$ cat config.mk
export PLATFORM = asap7
export DESIGN_NAME = fetch_stage
export DESIGN_NICKNAME = d
export VERILOG_FILES = /design/src/rtl/fetch_stage.sv
export SDC_FILE = /design/constraint.sdc
export NUM_CORES = 1
export LEC_CHECK = 0
export BUFFER_PORTS_ARGS = -buffer_cell BUFx4_ASAP7_75t_R
export CAP_MARGIN = 30
export CORE_AREA = 0.8 0.8 17.6 17.8
export CORNER = WC
export CTS_CLUSTER_SIZE = 8
export DETAILED_ROUTE_END_ITERATION = 16
export DIE_AREA = 0 0 18.4 18.6
export PLACE_DENSITY = 0.84
export SLEW_MARGIN = 20
export SYNTH_ARGS = -nofsm -noshare
export SYNTH_HDL_FRONTEND = slang
export SYNTH_SLANG_ARGS = --single-unit
$ cat constraint.sdc
# times in ps, capacitances in fF
create_clock -name clk -period 815 [get_ports clk]
set_input_delay 163 -clock clk [delete_from_list [all_inputs] [get_ports clk]]
set_output_delay 163 -clock clk [all_outputs]
set_load 1 [all_outputs]
$ cat src/rtl/fetch_stage.sv
// RV32I instruction-fetch stage: owns the PC, addresses the instruction ROM and
// fills the IF/ID pipeline register, with stall/flush/redirect and a sticky fetch fault.
module fetch_stage #(
  parameter int unsigned                ADDRESS_WIDTH = 32,
  parameter int unsigned                DATA_WIDTH    = 32,
  parameter logic [ADDRESS_WIDTH-1:0]   RESET_PC      = 32'h0000_0000,
  parameter int unsigned                IMEM_BYTES    = 4096
) (
  input  logic                     clk,
  input  logic                     rst_n,
  input  logic                     stall_i,
  input  logic                     flush_i,
  input  logic [1:0]               pc_src_i,
  input  logic [ADDRESS_WIDTH-1:0] branch_target_i,
  input  logic [ADDRESS_WIDTH-1:0] jalr_target_i,
  output logic [ADDRESS_WIDTH-1:0] imem_addr_o,
  input  logic [DATA_WIDTH-1:0]    imem_instr_i,
  output logic [DATA_WIDTH-1:0]    id_instr_o,
  output logic [ADDRESS_WIDTH-1:0] id_pc_o,
  output logic [ADDRESS_WIDTH-1:0] id_pc_plus4_o,
  output logic                     id_valid_o,
  output logic                     fault_o,
  output logic [ADDRESS_WIDTH-1:0] fault_addr_o
);

  typedef enum logic [1:0] {BOOT, RUN, FAULT} state_t;
  typedef enum logic [1:0] {IFID_HOLD, IFID_BUBBLE, IFID_LOAD} ifid_sel_t;

  typedef struct packed {
    logic [DATA_WIDTH-1:0]    instr;
    logic [ADDRESS_WIDTH-1:0] pc;
    logic [ADDRESS_WIDTH-1:0] pc_plus4;
    logic                     valid;
  } ifid_t;

  // Bubble is addi x0,x0,0 so decode sees a harmless NOP.
  localparam ifid_t BUBBLE = '{
    instr:    DATA_WIDTH'(32'h0000_0013),
    pc:       '0,
    pc_plus4: '0,
    valid:    1'b0
  };

  localparam logic [ADDRESS_WIDTH-1:0] PC_MAX = ADDRESS_WIDTH'(IMEM_BYTES - 4);

  state_t                   state, state_next;
  ifid_sel_t                ifid_sel;
  ifid_t                    ifid;
  logic [ADDRESS_WIDTH-1:0] pc, pc_plus4, next_pc;
  logic                     pc_advance, next_pc_bad, pc_we, fault_set;
  logic                     fault;
  logic [ADDRESS_WIDTH-1:0] fault_addr;

  assign pc_plus4 = pc + ADDRESS_WIDTH'(4);

  // NOTE: every always_comb output gets a default first, otherwise a path
  // that skips the assignment infers a latch.
  always_comb begin
    next_pc = pc_plus4;
    case (pc_src_i)
      2'b01:   next_pc = branch_target_i;
      2'b10:   next_pc = jalr_target_i & ~ADDRESS_WIDTH'(1);
      default: next_pc = pc_plus4;
    endcase
  end

  // Flush overrides stall; the fault check only matters when the PC would move.
  assign pc_advance  = (state == RUN) && (!stall_i || flush_i);
  assign next_pc_bad = (next_pc[1:0] != 2'b00) || (next_pc > PC_MAX);

  // NOTE: async active-low reset sits in the sensitivity list, and sequential
  // state uses non-blocking assignments so all registers sample the same edge.
  always_ff @(posedge clk or negedge rst_n) begin
    if (!rst_n) state <= BOOT;
    else        state <= state_next;
  end

  always_comb begin
    state_next = state;
    case (state)
      BOOT:    state_next = RUN;
      RUN:     if (pc_advance && next_pc_bad) state_next = FAULT;
      FAULT:   state_next = FAULT;
      default: state_next = BOOT;
    endcase
  end

  always_comb begin
    pc_we     = 1'b0;
    fault_set = 1'b0;
    ifid_sel  = IFID_BUBBLE;
    if (state == RUN) begin
      if (!pc_advance) begin
        ifid_sel = IFID_HOLD;
      end else if (next_pc_bad) begin
        fault_set = 1'b1;
      end else begin
        pc_we    = 1'b1;
        ifid_sel = flush_i ? IFID_BUBBLE : IFID_LOAD;
      end
    end
  end

  always_ff @(posedge clk or negedge rst_n) begin
    if (!rst_n)     pc <= RESET_PC;
    else if (pc_we) pc <= next_pc;
  end

  always_ff @(posedge clk or negedge rst_n) begin
    if (!rst_n) begin
      ifid <= BUBBLE;
    end else begin
      case (ifid_sel)
        IFID_LOAD:   ifid <= '{instr: imem_instr_i, pc: pc, pc_plus4: pc_plus4, valid: 1'b1};
        IFID_BUBBLE: ifid <= BUBBLE;
        default:     ifid <= ifid;
      endcase
    end
  end

  always_ff @(posedge clk or negedge rst_n) begin
    if (!rst_n) begin
      fault      <= 1'b0;
      fault_addr <= '0;
    end else if (fault_set) begin
      fault      <= 1'b1;
      fault_addr <= next_pc;
    end
  end

  assign imem_addr_o   = pc;
  assign id_instr_o    = ifid.instr;
  assign id_pc_o       = ifid.pc;
  assign id_pc_plus4_o = ifid.pc_plus4;
  assign id_valid_o    = ifid.valid;
  assign fault_o       = fault;
  assign fault_addr_o  = fault_addr;

endmodule

* Word level (Yosys, flattened, before mapping)
Cells that the tools add are included.
** Storage, ports and cells
- Register bits after elaboration :: 164
- Word-level logic and storage cells :: 39
- Input bits :: 102
- Output and inout port bits :: 162
** Cells by class
- Equality and inequality tests :: 7
- Multiplexer cells :: 14
- $lt $le $gt $ge :: 1
- Reduce and logical (&&, ||, !) cells :: 8
- Add/sub/neg operators :: 1
** Operator list (number)
- $pmux W97 S2 :: 1
- $pmux W32 S2 :: 1
- $add A32 B3 Y32 const B :: 1
- $gt A32 B12 Y1 const B :: 1
- $mux W2 :: 5
- $eq A2 B1 Y1 const B :: 3
- $eq A2 B2 Y1 const B :: 3
- $mux W1 :: 6
- $pmux W2 S3 :: 1
- $reduce_bool A2 Y1 :: 2
- $logic_and A1 B1 Y1 :: 2
- $logic_not A2 Y1 :: 1
- $logic_or A1 B1 Y1 :: 2
- $ne A2 B2 Y1 const B :: 1
- $logic_not A1 Y1 :: 1

* Longest topological paths before layout
Gate-level depths: netlist (run 1).
- Depth in word-level cells :: 9
- Depth in mapped cells :: 14
- Depth with buffers taken out :: 8

* Worst setup path before layout (run 1)
OpenSTA, ideal clock, no wires.
- Path kind :: input-to-reg
- Start :: in pc_src_i[1]
- End :: reg ifid (netlist bit id_pc_o[0])
- Path slack :: 51.3 ps
- Data arrival time :: 730.4 ps
- Path buffers :: 5
- Cell stages on the path :: 13
- Setup time :: 33.3 ps
- Data required time :: 781.7 ps
- Path through :: INVx1 AND2x2 BUFx2 BUFx2 AO22x1 AOI21x1 AND4x1 AND2x2 AND4x1 BUFx2 BUFx2 AO32x1 BUFx2
** On the way
- Word-level cells in the longest chain between the ends :: 9
- Elaborated cells between the ends (all ways) :: 13
- Classes of those cells :: order compare: 1; eq/ne: 4; mux: 5; reduce/logical: 3
** RTL lines
- start: declaration :: RTL line 13 : input logic [1:0] pc_src_i,
- $eq A2 B2 Y1 / $eq A2 B1 Y1 (equally long branches) :: RTL line 60 : case (pc_src_i)
- $pmux W32 S2 * :: RTL line 60
- $gt A32 B12 Y1 / $reduce_bool A2 Y1 (equally long branches) :: RTL line 69 : assign next_pc_bad = (next_pc[1:0] != 2'b00) || (next_pc > PC_MAX);
- $logic_or A1 B1 Y1 * :: RTL line 69
- $mux W2 * :: RTL line 95 : end else if (next_pc_bad) begin
- $mux W2 * :: RTL line 93 : if (!pc_advance) begin
- $mux W2 * :: RTL line 92 : if (state == RUN) begin
- $eq A2 B1 Y1 / $eq A2 B2 Y1 (equally long branches) :: RTL line 113 : case (ifid_sel)
- $pmux W97 S2 / $reduce_bool A2 Y1 (equally long branches)
- end signal: assignment :: RTL line 114 : IFID_LOAD: ifid <= '{instr: imem_instr_i, pc: pc, pc_plus4: pc_plus4, valid: 1'b1};
- end signal: assignment :: RTL line 116 : default: ifid <= ifid;
- end: declaration :: RTL line 48 : ifid_t ifid;
Every way passes the cells marked *; elsewhere a longest branch is shown, timed or not.
A chain may end at the register's enable or synchronous reset.

* Worst setup path after layout (run 1)
- Start :: reg pc[4], in the netlist imem_addr_o[4]
- End :: reg ifid (netlist bit id_pc_plus4_o[7])
** On the way
- Word-level cells in the longest chain between the ends :: 9
- Elaborated cells between the ends (all ways) :: 11
- Classes of those cells :: add/sub: 1; order compare: 1; eq/ne: 2; mux: 5; reduce/logical: 2
** RTL lines
- start: declaration :: RTL line 49 : logic [ADDRESS_WIDTH-1:0] pc, pc_plus4, next_pc;
- start signal: assignment :: RTL line 106 : else if (pc_we) pc <= next_pc;
- $add A32 B3 Y32 * :: RTL line 54 : assign pc_plus4 = pc + ADDRESS_WIDTH'(4);
- $pmux W32 S2 :: RTL line 60
- $gt A32 B12 Y1 :: RTL line 69
- $logic_or A1 B1 Y1 :: RTL line 69
- $mux W2 :: RTL line 95
- $mux W2 :: RTL line 93
- $mux W2 :: RTL line 92
- $eq A2 B1 Y1 / $eq A2 B2 Y1 (equally long branches) :: RTL line 113
- $pmux W97 S2 / $reduce_bool A2 Y1 (equally long branches)
Marked as above.

==> results of run 1 <==
## cell usage after synthesis
cell type | n | area (um2)
BUFx2 | 155 | 11.3
DFFASRHQNx1 | 162 | 61.4
NAND3x1 | 7 | 1.12
OAI22x1 | 4 | 0.583
AND3x4 | 1 | 0.204
AO221x1 | 6 | 0.875
AOI21x1 | 16 | 1.87
AOI221x1 | 1 | 0.204
OA211x2 | 21 | 2.45
AND5x2 | 1 | 0.292
OR3x1 | 20 | 1.75
AO22x2 | 1 | 0.146
OR2x6 | 1 | 0.175
TIEHIx1 | 1 | 0.0437
AND4x1 | 10 | 1.02
AO32x1 | 92 | 10.7
AO21x1 | 40 | 3.50
BUFx6f | 12 | 1.75
OA31x2 | 8 | 1.75
BUFx12f | 2 | 0.525
OA22x2 | 22 | 3.21
OAI21x1 | 10 | 1.17
AND2x2 | 46 | 4.02
AND5x1 | 2 | 0.233
BUFx3 | 3 | 0.262
AND3x1 | 28 | 2.45
NAND2x1 | 30 | 2.62
XNOR2x1 | 1 | 0.175
OR3x2 | 1 | 0.102
NOR3x1 | 9 | 1.44
XNOR2x2 | 11 | 1.76
AOI211x1 | 7 | 1.22
OR4x1 | 29 | 2.96
OR5x1 | 8 | 0.933
AO211x2 | 1 | 0.233
XOR2x2 | 1 | 0.160
NOR2x2 | 1 | 0.146
OR2x2 | 8 | 0.700
OA21x2 | 14 | 1.43
AO22x1 | 18 | 2.36
AO31x2 | 5 | 1.17
NOR2x1 | 16 | 1.40
AOI22x1 | 19 | 2.77
INVx1 | 170 | 7.44
## final cells by class
type                       count  area, um2
clock buffer                  22       4.23
clock inverter                 9       1.05
fill                        1392        107
inverter                     170       7.44
multi-input combinational    516       59.4
sequential                   162       61.4
tap                          124       3.62
tie                          162       7.09
timing repair buffer         296       29.5
## registers in the layout (all words and copies together), names as in the netlist
register,flops
id_pc_o,32
fault_o,1
id_pc_plus4_o,30
id_instr_o,32
imem_addr_o,32
id_valid_o,1
fault_addr_o,32
state,2
## worst reg2reg max path, stage by stage (launching register included)
cell and delay, ps:
DFFASRHQNx1 116, OR4x1 103, NOR2x2 71, AND4x1 91
XNOR2x2 69, AOI21x1 37, AND2x2 43, BUFx3 67
AND3x4 93, AO32x1 56
## metal layers
layer  part of all wire [%]  global-route usage (%)  up-vias
M4                       15                    5.49      205
M5                      6.0                    4.84        2
M7                     0.19                   0.215        -
M1                        -                       -     3940
M6                        0                       0        2
M2                       30                    27.0     6022
M3                       48                    25.6     1100
## metrics by stage
| stage | hold WS, ps | power, uW | cells |
|---|---|---|---|
| 5_1_grt | 37.7 | 529 | 1461 |
| 3_5_place_dp | 83.1 | 353 | 1430 |
| 6_report | 43.3 | 513 | 1461 |
| 4_1_cts | 48.6 | 513 | 1461 |
| 3_3_place_gp | 81.7 | 350 | 1430 |
| 2_1_floorplan | 78.8 | 312 | 1182 |
## logic make-up (layout without fill, tap and decap cells)
logic type | after synthesis | count (layout) | share of synthesized area (%)
AO/OA/AOI/OAI | 285 | 285 | 25.1
buffers and inverters | 342 | 497 | 15.0
flip-flops | 162 | 162 | 43.2
other | 1 | 162 | 0.0308
XOR/XNOR | 13 | 13 | 1.48
AND/OR/NAND/NOR | 218 | 218 | 15.2
## worst max-delay path by stage
| stage | startpoint | end | slack (ps) | cells after the start |
|---|---|---|---|---|
| floorplan | pc_src_i[1] | id_pc_o[0] | 51 | 13 |
| global placement | pc_src_i[1] | imem_addr_o[10] | 42 | 10 |
| detailed placement | pc_src_i[1] | imem_addr_o[4] | 36 | 10 |
| CTS | imem_addr_o[4] | imem_addr_o[10] | 45 | 9 |
| global route | imem_addr_o[4] | id_pc_plus4_o[7] | 24 | 9 |
| finish | imem_addr_o[4] | id_pc_plus4_o[7] | 35 | 9 |
## power by group through the flow
stage / sequential (uW) / combinational [uW] / clock (uW)
floorplan: 160 / 151 / 0
global placement: 161 / 189 / 0
detailed placement: 161 / 192 / 0
CTS: 158 / 192 / 163
global route: 159 / 201 / 169
finish: 158 / 193 / 162
==> summary.txt, run 1 <==
Final layout
  • Final nets: between 1,000 and 1,500
  • Most common cell after layout, fill and taps aside: BUFx4
  • Finished Core Util: 62.0%
  • Area delta synth->final: 22.3%
  • Most frequent cells in the layout: BUFx4 (262), INVx1 (170), DFFASRHQNx1 (162), TIEHIx1 (162), AO32x1 (92)
  • Layout cell share with drive strength beyond 1: 35.2%
  • Diodes inserted: 0
  • Final instance area: between 150 and 200 um2

Pwr
  • P_int: 338 uW
  • Leakage: 2.05 uW
  • Power share of the sequential group: 30.8%
  • PD cells: just under 3000 mW/mm2
  • Switching portion of total power: ~34%
  • Net Sw Power: between 150 and 200 uW
  • Clk pwr share: 31.6%
  • Worst IR Drop VDD: roughly 0.0015 V
  • Logic pwr share: 37.6%

Timing
  • Highest clock rate: 1.28 GHz
  • Setup violations, final: 0
  • Setup TNS: 0 ps
  • Final Max Tran Viols: 0
  • Worst relative slew slack: between 20% and 30%
  • RSZ-0062 raised after global routing: no
  • Tcrit/Tclk final: 95.7%
  • Worst clock skew: about 8.7 ps
  • Slew @ Worst Pin: 234 ps
  • Final WS setup: 35.3 ps
  • Minimum clock period after layout: 780 ps
  • Final Hold Viols: 0

Clock tree
  • H-tree level count: 4
  • Worst-Skew Late Latency: approximately 130 ps
  • Clock buffer depth: 2
  • CTS Hold Bufs: 0
  • PostCTS Resize Cnt: 0
  • Setup bufs post-CTS: 0
  • CTS clk-pin slew, worst paths: 25 ps
  • CTS sink cnt: between 150 and 200
  • TritonCTS buffer count: 17
  • CTS tree: done
  • Root Driver: BUFx4

Worst setup path
  • Crit path DAT: 871 ps
  • Crit path cell chain: OR4x1, NOR2x2, AND4x1, XNOR2x2, AOI21x1, AND2x2, BUFx3, AND3x4, AO32x1
  • CP startpoint kind: flop
  • Peak fanout along the critical path: 29
  • Cell family with most CP delay: simple AND/OR/NAND/NOR gates
  • R2R Path End: id_pc_plus4_o[7]
  • Flop2flop setup slack: 35 ps
  • Max incr delay on CP: 116 ps
  • Slowest cell on crit path: DFFASRHQNx1
  • Crit path required time: 906 ps
  • Crit Path Class: flop to flop
  • CP Capture Type: flop
  • Critical R2R Launch: imem_addr_o[4]
  • Worst Reg-to-Reg Cells: 9
  • Worst path bufs/invs: 1

Placement
  • Pre-CTS WS: 36.3 ps
  • GPL Wtd Cong: 0.640
  • Port Buffers: 262
  • DP Wirelength: 2780 um
  • Placed Instance Area: between 150 and 200 um2

Synth
  • Warnings from Yosys: 1
  • Post-Syn Instances: 1,021
  • Synth Area per Inst: 0.139 um2
  • Syn Std Cell Area: 142 um2
  • Sequential share of the synthesized area: 43.2%
  • Yosys reg bits: 162
  • Synth unique cells: 44

Routing
  • Wl on M2: 1110 um
  • Routed length on M3: 1770 um
  • Avg WL per Cell: 2.51 um
  • DR iter-0 viols: 282
  • Final wirelength: 3670 um
  • M4 wire len: 554 um
  • Routed Antenna Nets: 0
  • DR pass1 iterations: 4
  • Vias/cell: 7.71
  • Via count: roughly 11,000
  • DRC: 0

Die
  • Ports: 264
  • Die Wd: between 15 and 20 um
  • Die ar.: 342 um2
  • Row count: just over 60
  • Chip height: 18.6 um
  • Core area: 280 um2
  • Initial core utilization: 50.7%

GRT
  • First-pass GRT wire length: around 5500 um
  • Largest net degree at the start of global routing: around 70
  • Total GRT Usage: 12.8%
  • GR Overflow Total: 0
  • Vias in the first global route: 10,400

Status
  • Status: finished clean

Min path
  • Worst hold path type: input pin to async pin

Job
  • MaxCap Viol Count: 0
(Power assumes the default switching activity.)
==> run 2: changes to the inputs <==
Settings changed: REMOVE_ABC_BUFFERS set to 1.
==> run 2 against run 1 <==
- power down 0.62%
- maximum frequency down 0.53%
- clock skew up 0.063 ps
- die area unchanged
- count of clock-buffer cells in the layout down 2
- setup slack worse by 4.2 ps
- cell count unchanged
- sequential share of layout area about the same
- largest cell class unchanged
- largest power group unchanged
==> summary.txt, run 2 (synthesis results as in run 1) <==
Clock tree
  • Worst-Skew Late Latency: 126 ps
  • CTS Hold Bufs: 0
  • CTS tree: done
  • PostCTS Resize Cnt: 0
  • Clock buffer depth: 2
  • H-tree level count: 4
  • CTS sink cnt: 162
  • Setup bufs post-CTS: 0
  • TritonCTS buffer count: 17
  • Root Driver: BUFx4
  • CTS clk-pin slew, worst paths: about 25 ps

Routing
  • DR pass1 iterations: 4
  • Avg WL per Cell: 2.49 um
  • Routed Antenna Nets: 0
  • Vias/cell: 7.66
  • DRC: 0
  • DR iter-0 viols: 343
  • Via count: 11,200
  • Final wirelength: between 3000 and 4000 um

Placement
  • Pre-CTS WS: 46.6 ps
  • Port Buffers: 262
  • GPL Wtd Cong: 0.597
  • DP Wirelength: approximately 2700 um

Final layout
  • Area delta synth->final: 22.1%
  • Final nets: approximately 1,400
  • Finished Core Util: between 60 and 70%
  • Most common cell after layout, fill and taps aside: BUFx4
  • Layout cell share with drive strength beyond 1: 35.2%
  • Diodes inserted: 0
  • Most frequent cells in the layout: BUFx4 (262), INVx1 (170), DFFASRHQNx1 (162), TIEHIx1 (162), AO32x1 (92)

GRT
  • Total GRT Usage: 12.7%
  • Largest net degree at the start of global routing: ~70
  • Vias in the first global route: 10,200
  • First-pass GRT wire length: 5480 um
  • GR Overflow Total: 0

Worst setup path
  • Max incr delay on CP: 114 ps
  • Peak fanout along the critical path: 67
  • Crit path cell chain: OR4x1, OR2x6, OR5x1, AO21x1, AO221x1, NOR3x1, AND4x1, BUFx6f, AO32x1
  • Crit path DAT: between 800 and 900 ps
  • Crit Path Class: flop to flop
  • Cell family with most CP delay: simple AND/OR/NAND/NOR gates
  • Slowest cell on crit path: DFFASRHQNx1
  • CP startpoint kind: flop
  • Worst path bufs/invs: 1
  • Flop2flop setup slack: 31 ps
  • Crit path required time: 906 ps
  • CP Capture Type: flop

Timing
  • Setup violations, final: 0
  • Worst clock skew: approximately 8.7 ps
  • Final Max Tran Viols: 0
  • Minimum clock period after layout: roughly 780 ps
  • Tcrit/Tclk final: 96.2%
  • Worst relative slew slack: 25.5%
  • Final Hold Viols: 0
  • RSZ-0062 raised after global routing: no
  • Worst hold margin: around 53 ps
  • Final WS setup: 31.1 ps
  • Slew @ Worst Pin: 238 ps
  • Highest clock rate: 1.28 GHz

Die
  • Ports: 264
  • Die Wd: 18.4 um
  • Core area: 280 um2
  • Die ar.: 342 um2
  • Row count: 62
  • Initial core utilization: 50.7%
  • Chip height: 18.6 um

Pwr
  • P_int: about 330 uW
  • Leakage: 2.06 uW
  • Power share of the sequential group: 31.1%
  • Clk pwr share: a little under a third
  • Logic pwr share: 38.1%
  • Worst IR Drop VDD: 0.00141 V
  • Final Power: 510 uW
  • Net Sw Power: 175 uW
  • PD cells: slightly below 3000 mW/mm2
  • Switching portion of total power: 34.3%

Status
  • Status: finished clean

Min path
  • Worst hold path type: input pin to async pin

Job
  • MaxCap Viol Count: 0
run 2: layout make-up:
| class | instances | area [um2] |
|---|---|---|
| sequential | 162 | 61.4 |
| clock buffer | 20 | 3.92 |
| tap | 124 | 3.62 |
| timing repair buffer | 296 | 29.7 |
| tie | 162 | 7.09 |
| fill | 1392 | 107 |
| clock inverter | 11 | 0.962 |
| inverter | 170 | 7.44 |
| multi-input combinational | 516 | 59.4 |
run 2: final timing paths:
| path | start | endpoint | cells past startpoint |
|---|---|---|---|
| setup reg to reg | imem_addr_o[4] | id_instr_o[14] | 9 |
| hold reg to reg | id_pc_plus4_o[3] | id_pc_plus4_o[3] | 1 |
| hold / removal | rst_n | fault_o | 1 |
| max in group asynchronous | rst_n | id_instr_o[23] | 2 |
| setup / recovery | imem_addr_o[4] | id_instr_o[14] | 9 |
| min in group clk | imem_instr_i[26] | id_instr_o[26] | 2 |
run 2: worst register-to-register path: stages (launching register included):
cell and delay, ps:
DFFASRHQNx1 114, OR4x1 105, OR2x6 78, OR5x1 94, AO21x1 60, AO221x1 63, NOR3x1 26, AND4x1 51
BUFx6f 46, AO32x1 113
run 2: power groups by stage:
stage	combinational (uW)	sequential [uW]	clock, uW
2_1_floorplan	127	160	0
3_3_place_gp	190	161	0
3_5_place_dp	193	161	0
4_1_cts	193	158	158
5_1_grt	203	159	164
6_report	195	159	157
run 2: routing by layer:
layer	GRT usage [%]	vias to the layer above	routed length (um)
M7	0	-	0
M6	0	0	0
M5	4.73	0	211
M4	5.36	195	549
M3	25.5	1089	1770
M2	27.2	5965	1110
M1	-	3941	-
run 2: through the flow:
stage,area [um2],cells,TNS [ps]
global placement,169,1430,0
CTS,174,1461,0
floorplan,135,1010,-11762
finish,174,1461,0
detailed placement,169,1430,0
global route,174,1461,0
==> run 3: changes to the inputs <==
Settings changed: PLACE_DENSITY 0.84 to not set, PLACE_DENSITY_LB_ADDON set to 0.05.
==> run 3 against run 2 <==
- cell count grew 0.34%
- sequential power is essentially flat
- combinational power about the same
- first-iteration DRC count fell by 17%
- non-clock buffer count increased by 5
- count of clock-buffer cells in the layout rose by 1
- routed wire length grew 0.11%
- global-route usage increased by 0.19 points
- via count decreased by 0.11%
- power shrank 0.22%
- critical path depth unchanged
- die area unchanged
- critical path type unchanged
==> summary.txt, run 3 (synthesis results as in run 1) <==
Worst setup path
  • R2R Path End: id_pc_o[10]
  • Worst path bufs/invs: 1
  • CP startpoint kind: flop
  • Slowest cell on crit path: DFFASRHQNx1
  • Worst Reg-to-Reg Cells: 9
  • CP Capture Type: flop
  • Critical R2R Launch: imem_addr_o[4]
  • Flop2flop setup slack: 41 ps
  • Crit path required time: 906 ps
  • Max incr delay on CP: around 110 ps
  • Crit path DAT: 865 ps
  • Crit path cell chain: OR4x1, OR2x6, OR5x1, AO21x1, AO221x1, NOR3x1, AND4x1, BUFx3, AO32x1
  • Crit Path Class: flop to flop
  • Cell family with most CP delay: simple AND/OR/NAND/NOR gates
  • Peak fanout along the critical path: 21

Clock tree
  • Worst-Skew Late Latency: between 100 and 150 ps
  • PostCTS Resize Cnt: 0
  • TritonCTS buffer count: 17
  • Root Driver: BUFx4
  • Setup bufs post-CTS: 0
  • H-tree level count: 4
  • CTS sink cnt: 162
  • CTS Hold Bufs: 0
  • CTS tree: done
  • CTS clk-pin slew, worst paths: 26 ps
  • Clock buffer depth: 2

Placement
  • DP Wirelength: between 2000 and 3000 um
  • Port Buffers: around 260
  • Placed instance count: 1,435
  • GPL Wtd Cong: around 0.60
  • Placed Instance Area: 169 um2
  • Pre-CTS WS: 34.5 ps

Timing
  • Highest clock rate: 1.29 GHz
  • Final Hold Viols: 0
  • Worst clock skew: 8.45 ps
  • Worst relative slew slack: between 20% and 30%
  • Tcrit/Tclk final: 95.0%
  • Slew @ Worst Pin: roughly 230 ps
  • Final WS setup: between 40 and 50 ps
  • Setup violations, final: 0
  • Final Max Tran Viols: 0
  • Minimum clock period after layout: between 700 and 800 ps
  • Setup TNS: 0 ps
  • RSZ-0062 raised after global routing: no

Final layout
  • Final instance area: 174 um2
  • Diodes inserted: 0
  • Final Non-Filler Cells: 1,466
  • Most common cell after layout, fill and taps aside: BUFx4
  • Layout cell share with drive strength beyond 1: about 35%
  • Final nets: approximately 1,400
  • Area delta synth->final: 22.4%
  • Most frequent cells in the layout: BUFx4 (262), INVx1 (170), DFFASRHQNx1 (162), TIEHIx1 (162), AO32x1 (92)

Pwr
  • Power share of the sequential group: between 30% and 40%
  • Clk pwr share: a little under a third
  • Leakage: 2.07 uW
  • PD cells: 2930 mW/mm2
  • Switching portion of total power: 34.2%
  • Net Sw Power: 174 uW
  • Worst IR Drop VDD: about 0.0013 V
  • P_int: 333 uW
  • Logic pwr share: 37.9%

Die
  • Ports: 264
  • Die Wd: 18.4 um
  • Row count: 62
  • Chip height: 18.6 um
  • Core area: 280 um2
  • Initial core utilization: 50.7%
  • Die ar.: 342 um2

GRT
  • Grt peak-use layer: M2
  • Total GRT Usage: between 10% and 20%
  • First-pass GRT wire length: approximately 5600 um
  • Largest net degree at the start of global routing: 82
  • M4 Use GR: 4.19%
  • GR Overflow Total: 0
  • M3 usage: 25.1%
  • M2 GRT Util: 30.5%
  • Vias in the first global route: 10,100

Status
  • Status: finished clean

Routing
  • DR pass1 iterations: 4
  • Vias/cell: 7.62
  • Routed Antenna Nets: 0
  • Via count: around 11,000
  • Final wirelength: 3640 um
  • Avg WL per Cell: 2.48 um
  • DRC: 0
  • DR iter-0 viols: between 200 and 300

Job
  • MaxCap Viol Count: 0

Min path
  • Worst hold path type: input pin to async pin
-- run 3: changes by cell type in the layout (fill, tap and decap cells not counted) --
cell	change
INVx6	+2
BUFx2	+6
INVx3	-2
BUFx10	-1
BUFx6f	-1
INVx5	-1
BUFx8	+1
BUFx3	+1
-- run 3: worst register-to-register path: stages (launching register included) --
cell and delay, ps:
DFFASRHQNx1 112, OR4x1 95, OR2x6 73, OR5x1 95, AO21x1 60, AO221x1 61, NOR3x1 25, AND4x1 94
BUFx3 74, AO32x1 52
-- run 3: area by class of cell --
class	count	area, um2
Fill cell	1559	106
Sequential cell	162	61.4
Multi-Input combinational cell	516	59.4
Timing Repair Buffer	301	30.0
Inverter	170	7.44
Tie cell	162	7.09
Clock buffer	21	3.97
Tap cell	124	3.62
Clock inverter	10	0.948
-- run 3: stage by stage --
step	total power [uW]	util [%]	hold WS, ps
2_1_floorplan	287	-	78.8
3_3_place_gp	352	60.3	81.6
3_5_place_dp	354	60.3	83.4
4_1_cts	510	62.0	62.3
5_1_grt	527	62.0	52.3
6_report	509	62.0	53.6
-- run 3: how the worst max path moves through the flow --
stage                              start               end  slack (ps)  cells past startpoint
after global placement       pc_src_i[1]    imem_addr_o[9]          33                     11
final                     imem_addr_o[4]       id_pc_o[10]          41                      9
after floorplan           imem_addr_o[2]    id_instr_o[10]        -149                      8
after global routing      imem_addr_o[4]    id_instr_o[13]          28                      9
after CTS                 imem_addr_o[4]  fault_addr_o[24]          47                     10
after detailed placement     pc_src_i[1]    imem_addr_o[7]          35                     11
-- run 3: power by group through the flow --
stage | logic (uW) | registers [uW] | clock network (uW)
after floorplan | 127 | 160 | 0
after CTS | 193 | 158 | 159
after global routing | 203 | 159 | 165
after detailed placement | 193 | 161 | 0
final | 193 | 158 | 158
after global placement | 191 | 161 | 0
-- run 3: layer usage --
metal / wire length, um / vias up / part of all wire, %
M1: - / 3951 / -
M2: 1340 / 6201 / 37
M3: 1740 / 855 / 48
M4: 395 / 167 / 11
M5: 163 / 2 / 4.5
M6: 0 / 2 / 0
M7: 0 / - / 0
